[config.mk]
export PLATFORM = asap7
export DESIGN_NAME = mcu_sequencer
export DESIGN_NICKNAME = d
export VERILOG_FILES = /design/src/rtl/mcu_sequencer.sv
export SDC_FILE = /design/constraint.sdc
export NUM_CORES = 1
export LEC_CHECK = 0
export ABC_AREA = 1
export BUFFER_PORTS_ARGS = -buffer_cell BUFx2_ASAP7_75t_R
export CAP_MARGIN = 0
export CORE_MARGIN = 0.75
export CORE_UTILIZATION = 47
export CORNER = BC
export DETAILED_ROUTE_END_ITERATION = 8
export MAX_ROUTING_LAYER = M5
export PLACE_DENSITY = 0.67
export SYNTH_ARGS = -nofsm -noshare
export SYNTH_HDL_FRONTEND = slang
export SYNTH_SLANG_ARGS = --single-unit
[constraint.sdc]
# times in ps, capacitances in fF
create_clock -name i_CLK -period 310 [get_ports i_CLK]
set_clock_uncertainty 10 [all_clocks]
set_input_delay 46.5 -clock i_CLK [delete_from_list [all_inputs] [get_ports i_CLK]]
set_output_delay 46.5 -clock i_CLK [all_outputs]
set_load 2 [all_outputs]
[src/rtl/mcu_sequencer.sv]
`default_nettype none
// ============================================================================
//  Module   : mcu_sequencer
//  Purpose  : LOAD / CONV / OUT control sequencer for the 2D-convolution MCU;
//             drives mux-array state lines plus column-memory addresses/strobes.
//  Option   : define MCU_SEQ_ERRFLAG_EN to add the sticky o_err port.
//  Revision : 1.0 - initial release
// ============================================================================
module mcu_sequencer #(
    parameter int N         = 4,
    parameter int BITS_ADDR = 10,
    parameter int CONV_LAT  = 3,
    localparam int SUB_W    = (N > 2) ? $clog2(N / 2) : 1,
    localparam int SEL_W    = $clog2(N + 1)
) (
    input  logic                 i_CLK,
    input  logic                 i_reset,
    input  logic [BITS_ADDR-1:0] i_imgLength,
    input  logic                 i_valid,
    input  logic                 i_run,
    input  logic                 i_rdReq,
    output logic [1:0]           o_state,
    output logic [SUB_W-1:0]     o_substate,
    output logic [SEL_W-1:0]     o_memSelect,
    output logic [BITS_ADDR-1:0] o_addrWr,
    output logic [BITS_ADDR-1:0] o_addrRd,
    output logic                 o_we,
    output logic                 o_re,
    output logic                 o_loadDone,
    output logic                 o_convDone,
    output logic                 o_outDone
`ifdef MCU_SEQ_ERRFLAG_EN
    ,
    output logic                 o_err
`endif
);

    typedef enum logic [1:0] {
        ST_LOAD = 2'd0,
        ST_CONV = 2'd1,
        ST_OUT  = 2'd2
    } state_t;

    localparam logic [SEL_W-1:0]     c_sel_load_last = SEL_W'(N + 1);
    localparam logic [SEL_W-1:0]     c_sel_conv      = SEL_W'(N);
    localparam logic [SEL_W-1:0]     c_sel_out_last  = SEL_W'(N - 1);
    localparam logic [SUB_W-1:0]     c_sub_last      = SUB_W'(N / 2 - 1);
    localparam logic [BITS_ADDR-1:0] c_min_h         = BITS_ADDR'(3);

    state_t               r_state;
    logic [BITS_ADDR-1:0] r_h;
    logic                 r_started;
    logic                 r_loaded;
    logic                 r_out_started;
    logic [CONV_LAT-1:0]  r_re_pipe;
    logic [BITS_ADDR-1:0] r_addr_pipe [CONV_LAT];

    logic [BITS_ADDR-1:0] w_h_last;
    logic                 w_load_fin;
    logic                 w_conv_fin;
    logic                 w_out_fin;
    logic                 w_run_ok;
    logic                 w_cre;
    logic [BITS_ADDR-1:0] w_caddr;

    assign o_state = r_state;

    // Phase completion is detected from the registered strobes of the final
    // access, which places each done pulse one cycle after that access.
    always_comb begin
        w_h_last   = r_h - 1'b1;
        w_load_fin = (r_state == ST_LOAD) && o_we && (o_memSelect == c_sel_load_last)
                     && (o_addrWr == w_h_last);
        w_conv_fin = (r_state == ST_CONV) && o_we && (o_addrWr == w_h_last);
        w_out_fin  = (r_state == ST_OUT) && o_re && (o_memSelect == c_sel_out_last)
                     && (o_addrRd == w_h_last);
        w_run_ok   = (r_state == ST_LOAD) && i_run && r_loaded;
        w_cre      = w_run_ok || ((r_state == ST_CONV) && o_re && (o_addrRd != w_h_last));
        w_caddr    = w_run_ok ? '0 : o_addrRd + 1'b1;
    end

    always_ff @(posedge i_CLK) begin
        if (i_reset) begin
            r_state       <= ST_LOAD;
            r_h           <= '0;
            r_started     <= 1'b0;
            r_loaded      <= 1'b0;
            r_out_started <= 1'b0;
            r_re_pipe     <= '0;
            for (int i = 0; i < CONV_LAT; i++) r_addr_pipe[i] <= '0;
            o_substate    <= '0;
            o_memSelect   <= '0;
            o_addrWr      <= '0;
            o_addrRd      <= '0;
            o_we          <= 1'b0;
            o_re          <= 1'b0;
            o_loadDone    <= 1'b0;
            o_convDone    <= 1'b0;
            o_outDone     <= 1'b0;
        end else begin
            o_we         <= 1'b0;
            o_re         <= 1'b0;
            o_loadDone   <= 1'b0;
            o_convDone   <= 1'b0;
            o_outDone    <= 1'b0;
            // Convolver latency model: each CONV read re-emerges as a write-back.
            r_re_pipe[0]   <= w_cre;
            r_addr_pipe[0] <= w_caddr;
            for (int i = 1; i < CONV_LAT; i++) begin
                r_re_pipe[i]   <= r_re_pipe[i-1];
                r_addr_pipe[i] <= r_addr_pipe[i-1];
            end

            case (r_state)
                ST_LOAD: begin
                    if (w_load_fin) begin
                        o_loadDone  <= 1'b1;
                        o_memSelect <= '0;
                        o_addrWr    <= '0;
                        r_loaded    <= 1'b1;
                    end else if (w_run_ok) begin
                        r_state     <= ST_CONV;
                        o_re        <= 1'b1;
                        o_addrRd    <= '0;
                        o_memSelect <= c_sel_conv;
                    end else if (i_valid && !r_loaded) begin
                        if (!r_started) begin
                            if (i_imgLength >= c_min_h) begin
                                r_h         <= i_imgLength;
                                r_started   <= 1'b1;
                                o_we        <= 1'b1;
                                o_addrWr    <= '0;
                                o_memSelect <= '0;
                            end
                        end else begin
                            o_we <= 1'b1;
                            if (o_addrWr == w_h_last) begin
                                o_addrWr    <= '0;
                                o_memSelect <= o_memSelect + 1'b1;
                            end else begin
                                o_addrWr <= o_addrWr + 1'b1;
                            end
                        end
                    end
                end

                ST_CONV: begin
                    o_re <= w_cre;
                    if (w_cre) o_addrRd <= w_caddr;
                    if (w_conv_fin) begin
                        o_convDone  <= 1'b1;
                        r_state     <= ST_OUT;
                        o_substate  <= (o_substate == c_sub_last) ? '0 : o_substate + 1'b1;
                        o_memSelect <= '0;
                        o_addrWr    <= '0;
                        o_addrRd    <= '0;
                    end else if (r_re_pipe[CONV_LAT-1]) begin
                        o_we     <= 1'b1;
                        o_addrWr <= r_addr_pipe[CONV_LAT-1];
                    end
                end

                ST_OUT: begin
                    if (w_out_fin) begin
                        o_outDone     <= 1'b1;
                        r_state       <= ST_LOAD;
                        o_memSelect   <= '0;
                        o_addrWr      <= '0;
                        o_addrRd      <= '0;
                        r_started     <= 1'b0;
                        r_loaded      <= 1'b0;
                        r_out_started <= 1'b0;
                    end else if (i_rdReq) begin
                        o_re <= 1'b1;
                        if (!r_out_started) begin
                            r_out_started <= 1'b1;
                        end else if (o_addrRd == w_h_last) begin
                            o_addrRd    <= '0;
                            o_memSelect <= o_memSelect + 1'b1;
                        end else begin
                            o_addrRd <= o_addrRd + 1'b1;
                        end
                    end
                end

                default: r_state <= ST_LOAD;
            endcase
        end
    end

`ifdef MCU_SEQ_ERRFLAG_EN
    logic w_ignored;

    always_comb begin
        w_ignored = (i_valid && ((r_state != ST_LOAD) || r_loaded || w_load_fin
                                 || (!r_started && (i_imgLength < c_min_h))))
                  || (i_run && !w_run_ok)
                  || (i_rdReq && ((r_state != ST_OUT) || w_out_fin));
    end

    always_ff @(posedge i_CLK) begin
        if (i_reset) begin
            o_err <= 1'b0;
        end else if (w_ignored) begin
            o_err <= 1'b1;
        end
    end
`endif

endmodule
`default_nettype wire

==> results of run 1 <==
-- stage by stage --
step	setup WS, ps	utilization	hold slack, ps	instance area (µm²)
2_1_floorplan	-18.0	-	22.8	71.7
3_3_place_gp	-14.6	0.550	23.0	82.3
3_5_place_dp	-19.2	0.550	23.1	82.3
4_1_cts	-5.22	0.585	0.618	87.4
5_1_grt	-16.4	0.590	0.390	88.3
6_report	-4.71	0.590	2.25	88.3
-- power by group --
group	internal (mW)	switching [mW]
Clock	0.169	0.159
Combinational	0.103	0.125
Sequential	0.378	0.00609
Total	0.649	0.290
-- timing repair --
item	in CTS	in global routing
pin swaps	26	10
setup buffers	19	5
setup endpoints to repair	30	32
hold buffers	0	3
hold endpoints to repair	0	3
gates resized for setup	15	5
cloned	3	0
-- state kept, by name, indices dropped and copies added (netlist names) --
name and flops:
r_addr_pipe 30, o_addrRd 10, o_addrWr 10, r_h 10, o_memSelect 3, r_re_pipe 3, o_state 2, o_convDone 1
o_loadDone 1, o_outDone 1, o_re 1, o_substate 1, o_we 1, r_loaded 1, r_out_started 1, r_started 1
-- critical path: stages, from the launching register on --
cell and delay [ps]:
DFFHQNx2 53, NAND2x2 20, NOR2x2 16, AOI21x1 15
NOR2x1 14, BUFx3 18, XOR2x2 25, NOR2x1 10
OAI21x1 10, NOR2x2 15, AOI21x1 14, NAND2x1 11
BUFx3 17, NAND3x2 12, BUFx6f 17, OAI21x1 9
AOI21x1 9
-- layout by cell type, fill, tap and decap left out --
master and count:
AOI211x1 4, AO21x1 16, DFFHQNx2 1, BUFx12f 1, BUFx2 48, OR2x6 1
AND3x1 7, BUFx4f 2, AND2x4 1, NAND3x2 3, CKINVDCx5p33 1, AND4x1 1
NAND2x1 49, OAI21x1 48, AND5x1 3, NAND3x1 30, BUFx6f 14, BUFx3 78
BUFx24 2, INVx1 59, NOR2x1 86, BUFx4 9, AND2x2 6, AOI21x1 69
OR5x1 1, OA21x2 10, INVx3 2, INVx8 1, INVx6 1, NAND2x2 9
INVx2 4, NOR2x2 11, NOR3x1 4, DFFHQNx1 76, XNOR2x2 4, XOR2x2 27
OR4x1 2
-- final cells by class --
type | instances | area, µm² | area share
multi-input combinational | 392 | 45.0 | 0.510
sequential | 77 | 22.5 | 0.254
timing repair buffer | 143 | 12.9 | 0.146
inverter | 63 | 2.81 | 0.0319
tap | 90 | 2.62 | 0.0297
clock buffer | 11 | 1.79 | 0.0203
clock inverter | 5 | 0.729 | 0.00825
-- worst max-delay path by stage --
stage	from	endpoint	slack, ps	cells past startpoint
finish	r_h[0]$_SDFFE_PP0P_	o_addrWr[4]$_SDFFE_PP0P_	-5	16
global route	r_h[0]$_SDFFE_PP0P_	o_addrWr[4]$_SDFFE_PP0P_	-16	16
CTS	r_h[0]$_SDFFE_PP0P_	o_addrWr[4]$_SDFFE_PP0P_	-5	16
detailed placement	r_h[0]$_SDFFE_PP0P_	o_addrWr[2]$_SDFFE_PP0P_	-19	15
global placement	r_h[0]$_SDFFE_PP0P_	o_addrWr[2]$_SDFFE_PP0P_	-15	15
floorplan	r_h[0]$_SDFFE_PP0P_	o_addrRd[0]$_SDFFE_PP0P_	-18	17
-- cell families after synthesis --
logic type / Yosys count / share of synthesized area
AO/OA/AOI/OAI: 147 / 0.234
XOR/XNOR: 31 / 0.0695
buffers and inverters: 86 / 0.0664
flip-flops: 77 / 0.314
AND/OR/NAND/NOR: 213 / 0.316
-- metal layers --
metal | part of all wire | vias to the layer above | track usage
M1 | - | 2054 | -
M2 | 0.42 | 2694 | 0.228
M3 | 0.49 | 195 | 0.193
M4 | 0.066 | 38 | 0.0197
M5 | 0.020 | 0 | 0.0238
M6 | 0 | 0 | -
M7 | 0 | - | -
==> impl_metrics.py, run 1 <==
metrics = {
    "detailed_routing": {
        "post_drt_wl_per_cell_um": 1.83,
        "wl_m4_um": 94,
        "route.m3.wl_um": 699,
        "drt_first_pass_iters": 3,
        "m2_length_um": 605,
        "drt-initial-drc-count": 72,
        "ant_nets": 0,
        "drc": 0,
        "via_count": 4981,
        "drt-vias-per-instance": 6.38,
        "wl_um": 1430,
    },
    "place": {
        "io_buffers": 45,
        "dp_cells": 735,
        "dp_hpwl_um": 1090,
        "gp_congestion": 0.636,
    },
    "global_route": {
        "overflow": 0,
        "first_global_vias": 4835,
        "grt_max_degree": 54,
        "grt_util_all_layers": 0.125,
        "grt_pass1_wl_um": 2330,
    },
    "synth": {
        "avgSynthCellArea_um2": 0.129,
        "yosys-top-cells-count": "NOR2x1 (87), DFFHQNx1 (77), AOI21x1 (69), INVx1 (61), NAND2x1 (55)",
        "synth_flop_cell": "DFFHQNx1",
        "synthTopCellsByArea": "DFFHQNx1 (31%), AOI21x1 (11%), NOR2x1 (11%)",
        "yosysWarnings": 2,
        "synth_area_um2": 71.5,
        "ys_ff_latch": 77,
        "synthArstFlopShare": 0,
        "syn_inst": 554,
        "synth_top_area_cell": "DFFHQNx1",
        "synth.distinct_cells": 28,
        "synth_nets": 569,
        "synth_seq_area_share": 0.314,
        "yosysMostFrequentCell": "NOR2x1",
        "yosys.area.top_type_share": 0.314,
    },
    "timing": {
        "relSlewSlack": 0.498,
        "finalWorstSetupSlack_ps": -4.71,
        "rsz0062_at_grt": "yes",
        "setup_viol": 21,
        "post-route-period-util": 1.02,
        "hold_viol_final": 0,
        "fin_tns_setup_ps": -78.3,
        "final_period_minus_worst_setup_slack_ps": 315,
        "worst_pin_slew_ps": 161,
        "drv_slew": 0,
        "timing.fmax_ghz": 3.18,
    },
    "min_path": {
        "holdPathEnd": "r_h[4]$_SDFFE_PP0P_",
        "min-delay-start": "i_imgLength[4]",
        "hold_class": "input pin to register",
        "hold_depth": 3,
    },
    "power_and_ir_drop": {
        "p_per_area_nw_per_um2": 10600,
        "finalPower_mw": 0.939,
        "ir_drop_v": 0.00409,
        "total_leakage_power_nw": 59.1,
    },
    "outcome": {
        "outcome": "finished with violations",
        "violations": "negative setup slack",
    },
    "setup_path": {
        "r2r_start": "r_h[0]$_SDFFE_PP0P_",
        "end_kind": "register",
        "critPathMaxFanout": 7,
        "worst_ep_required_time_ps": 337,
        "cp-start-kind": "register",
        "worstReg2RegEnd": "o_addrWr[4]$_SDFFE_PP0P_",
        "critical_path_class": "register to register",
        "worstRegToRegCells": 16,
        "worst_ep_arrival_time_ps": 341,
        "rrSetupSlack_ps": -5,
    },
    "final_layout": {
        "antenna_cells": 0,
        "drive_gt1_frac": 0.342,
        "final_cells": 781,
        "fin_nets": 701,
        "area_growth_pct": 23.5,
        "nFillCells": 778,
    },
    "job": {
        "cap_violations": 0,
    },
    "clock_tree": {
        "htree_levels": 3,
        "numCtsBuffers": 9,
        "cts.sinks": 77,
        "clkLatencyLatePin_ps": 50,
        "clk_pin_slew_ps": 20,
        "cts_buffer_depth": 2,
        "cts_tree": "done",
        "clock_tree.root_cell": "BUFx4",
    },
    "floorplan": {
        "rows": 45,
        "die_h_um": 13.8,
        "core_region_area_um2": 150,
        "initial_core_util": 0.478,
        "die_x_um": 13.8,
        "die_area_um2": 191,
        "pin_count": 46,
    },
}
(Power assumes the default switching activity.)
==> run 2, diff against run 1 <==
--- a/config.mk
+++ b/config.mk
@@ -8,12 +8,15 @@
 export ABC_AREA = 1
 export BUFFER_PORTS_ARGS = -buffer_cell BUFx2_ASAP7_75t_R
 export CAP_MARGIN = 0
+export CELL_PAD_IN_SITES_DETAIL_PLACEMENT = 1
+export CELL_PAD_IN_SITES_GLOBAL_PLACEMENT = 1
 export CORE_MARGIN = 0.75
-export CORE_UTILIZATION = 47
+export CORE_UTILIZATION = 44
 export CORNER = BC
 export DETAILED_ROUTE_END_ITERATION = 8
+export GPL_TIMING_DRIVEN = 0
 export MAX_ROUTING_LAYER = M5
-export PLACE_DENSITY = 0.67
+export PLACE_DENSITY = 0.76
 export SYNTH_ARGS = -nofsm -noshare
 export SYNTH_HDL_FRONTEND = slang
 export SYNTH_SLANG_ARGS = --single-unit
==> impl_metrics.py, run 2 (synthesis gave the netlist of run 1 again) <==
metrics = {
    "outcome": {
        "outcome": "finished with violations",
        "violations": "negative setup slack",
    },
    "final_layout": {
        "final_area_um2": 85.9,
        "drive_gt1_frac": 0.325,
        "fin_util": 0.531,
        "top_register": "r_addr_pipe",
        "nFillCells": 1113,
        "final_cell_mix": "NOR2x1 (84), DFFHQNx1 (76), AOI21x1 (69)",
        "area_growth_pct": 20.1,
        "final_common_cell": "NOR2x1",
        "largest_register_ffs": 30,
        "antenna_cells": 0,
        "final_cells": 759,
        "fin_nets": 675,
    },
    "floorplan": {
        "core_region_area_um2": 162,
        "rows": 47,
        "pin_count": 46,
        "die_h_um": 14.3,
        "die_x_um": 14.3,
        "die_area_um2": 203,
        "initial_core_util": 0.442,
    },
    "detailed_routing": {
        "ant_nets": 0,
        "wl_um": 1610,
        "drt_first_pass_iters": 3,
        "post_drt_wl_per_cell_um": 2.13,
        "drt-vias-per-instance": 6.56,
        "drc": 0,
        "drt-initial-drc-count": 60,
        "via_count": 4977,
    },
    "timing": {
        "worst_pin_slew_ps": 86.5,
        "fin_tns_setup_ps": -188,
        "hold_viol_final": 0,
        "finalWorstSetupSlack_ps": -10.6,
        "setup_viol": 25,
        "post-route-period-util": 1.03,
        "rsz0062_at_grt": "yes",
        "timing.fmax_ghz": 3.12,
        "relSlewSlack": 0.730,
        "drv_slew": 0,
        "final_period_minus_worst_setup_slack_ps": 321,
    },
    "power_and_ir_drop": {
        "total_leakage_power_nw": 56.0,
        "ir_drop_v": 0.00356,
        "p_per_area_nw_per_um2": 10700,
    },
    "global_route": {
        "grt_max_degree": 15,
        "overflow": 0,
        "grt_pass1_wl_um": 2560,
        "grt_util_all_layers": 0.130,
        "first_global_vias": 4936,
    },
    "clock_tree": {
        "numCtsBuffers": 9,
        "cts_tree": "done",
        "cts_buffer_depth": 2,
        "clk_pin_slew_ps": 21,
        "cts.sinks": 77,
        "clkLatencyLatePin_ps": 49,
        "htree_levels": 3,
        "clock_tree.root_cell": "BUFx4",
    },
    "setup_path": {
        "rrSetupSlack_ps": -11,
        "cp_num_buf_inv": 2,
        "r2r_start": "r_h[3]$_SDFFE_PP0P_",
        "cpPeakStageDelay_ps": 56,
        "cp_slowest_cell": "DFFHQNx2",
        "path_common_cell": "NOR2x1",
        "worst_ep_required_time_ps": 336,
        "crit_chain": "NAND2x2 -> INVx1 -> NAND2x1 -> NOR2x1 -> NOR2x1 -> XOR2x2 -> NAND2x1 -> NOR2x1 -> NAND3x2 -> NOR2x1 -> NOR2x1 -> AOI21x1 -> BUFx3 -> NAND3x1 -> AOI21x1",
        "critPathLaunch": "r_h[3]$_SDFFE_PP0P_",
        "crit_family": "simple AND/OR/NAND/NOR gates",
        "cp-start-kind": "register",
        "critPathMaxFanout": 10,
        "worst_ep_arrival_time_ps": 347,
        "end_kind": "register",
        "critical_path_class": "register to register",
    },
    "min_path": {
        "hold_class": "input pin to register",
        "min-delay-start": "i_imgLength[4]",
    },
    "place": {
        "placed_area_um2": 77.6,
        "io_buffers": 44,
        "gp_congestion": 0.643,
        "dp_cells": 692,
        "dp_hpwl_um": 1230,
    },
    "job": {
        "cap_violations": 0,
    },
}
-- run 2: timing repair --
item	CTS	global route
resized for setup	25	5
pin swaps	41	22
hold buffers	0	6
endpoints found under the setup margin	38	37
gates cloned	3	0
endpoints found under the hold margin	0	6
setup buffers	35	7
-- run 2: path summary, 6_finish.rpt --
check / end / cells past startpoint
min: r_h[4]$_SDFFE_PP0P_ / 3
max reg2reg: o_addrWr[2]$_SDFFE_PP0P_ / 15
min reg2reg: r_addr_pipe[0][26]$_SDFF_PP0_ / 1
max: o_addrWr[2]$_SDFFE_PP0P_ / 15
-- run 2: metal layers --
layer | routed length, µm | GRT usage | part of all wire
M3 | 814 | 0.206 | 0.50
M5 | 41 | 0.0279 | 0.025
M4 | 66 | 0.0167 | 0.041
M7 | 0 | - | 0
M6 | 0 | - | 0
M2 | 690 | 0.232 | 0.43
-- run 2: power by group --
group	total [mW]	switching, mW	internal [mW]
clock	0.324	0.155	0.169
combinational	0.213	0.126	0.0868
sequential	0.384	0.00608	0.378
total	0.922	0.287	0.635
-- run 2: worst register-to-register path: cells and delay by family, from the launching register on --
family	cells	stage delay (ps)
DFF	1	56
buffers and inverters	2	38
AOI/OAI and AO/OA	2	27
and+or+nand+nor	10	147
xor gates and xnor gates	1	31
-- run 2: cell type report --
| class | instances | area (µm²) | area share |
|---|---|---|---|
| Multi-Input combinational cell | 392 | 45.4 | 0.529 |
| Sequential cell | 77 | 22.5 | 0.262 |
| Timing Repair Buffer | 94 | 7.90 | 0.0920 |
| Inverter | 63 | 2.83 | 0.0329 |
| Tap cell | 94 | 2.74 | 0.0319 |
| Buffer | 23 | 2.25 | 0.0261 |
| Clock buffer | 12 | 1.87 | 0.0217 |
| Clock inverter | 4 | 0.408 | 0.00475 |
-- run 2: per-stage QoR --
step	power, mW	setup slack [ps]	hold WS (ps)
floorplan	0.555	-18.0	22.8
global placement	0.576	-45.6	22.9
detailed placement	0.578	-48.7	23.2
CTS	0.914	-6.92	0.0183
global route	0.946	-22.5	0.0634
finish	0.922	-10.6	1.50
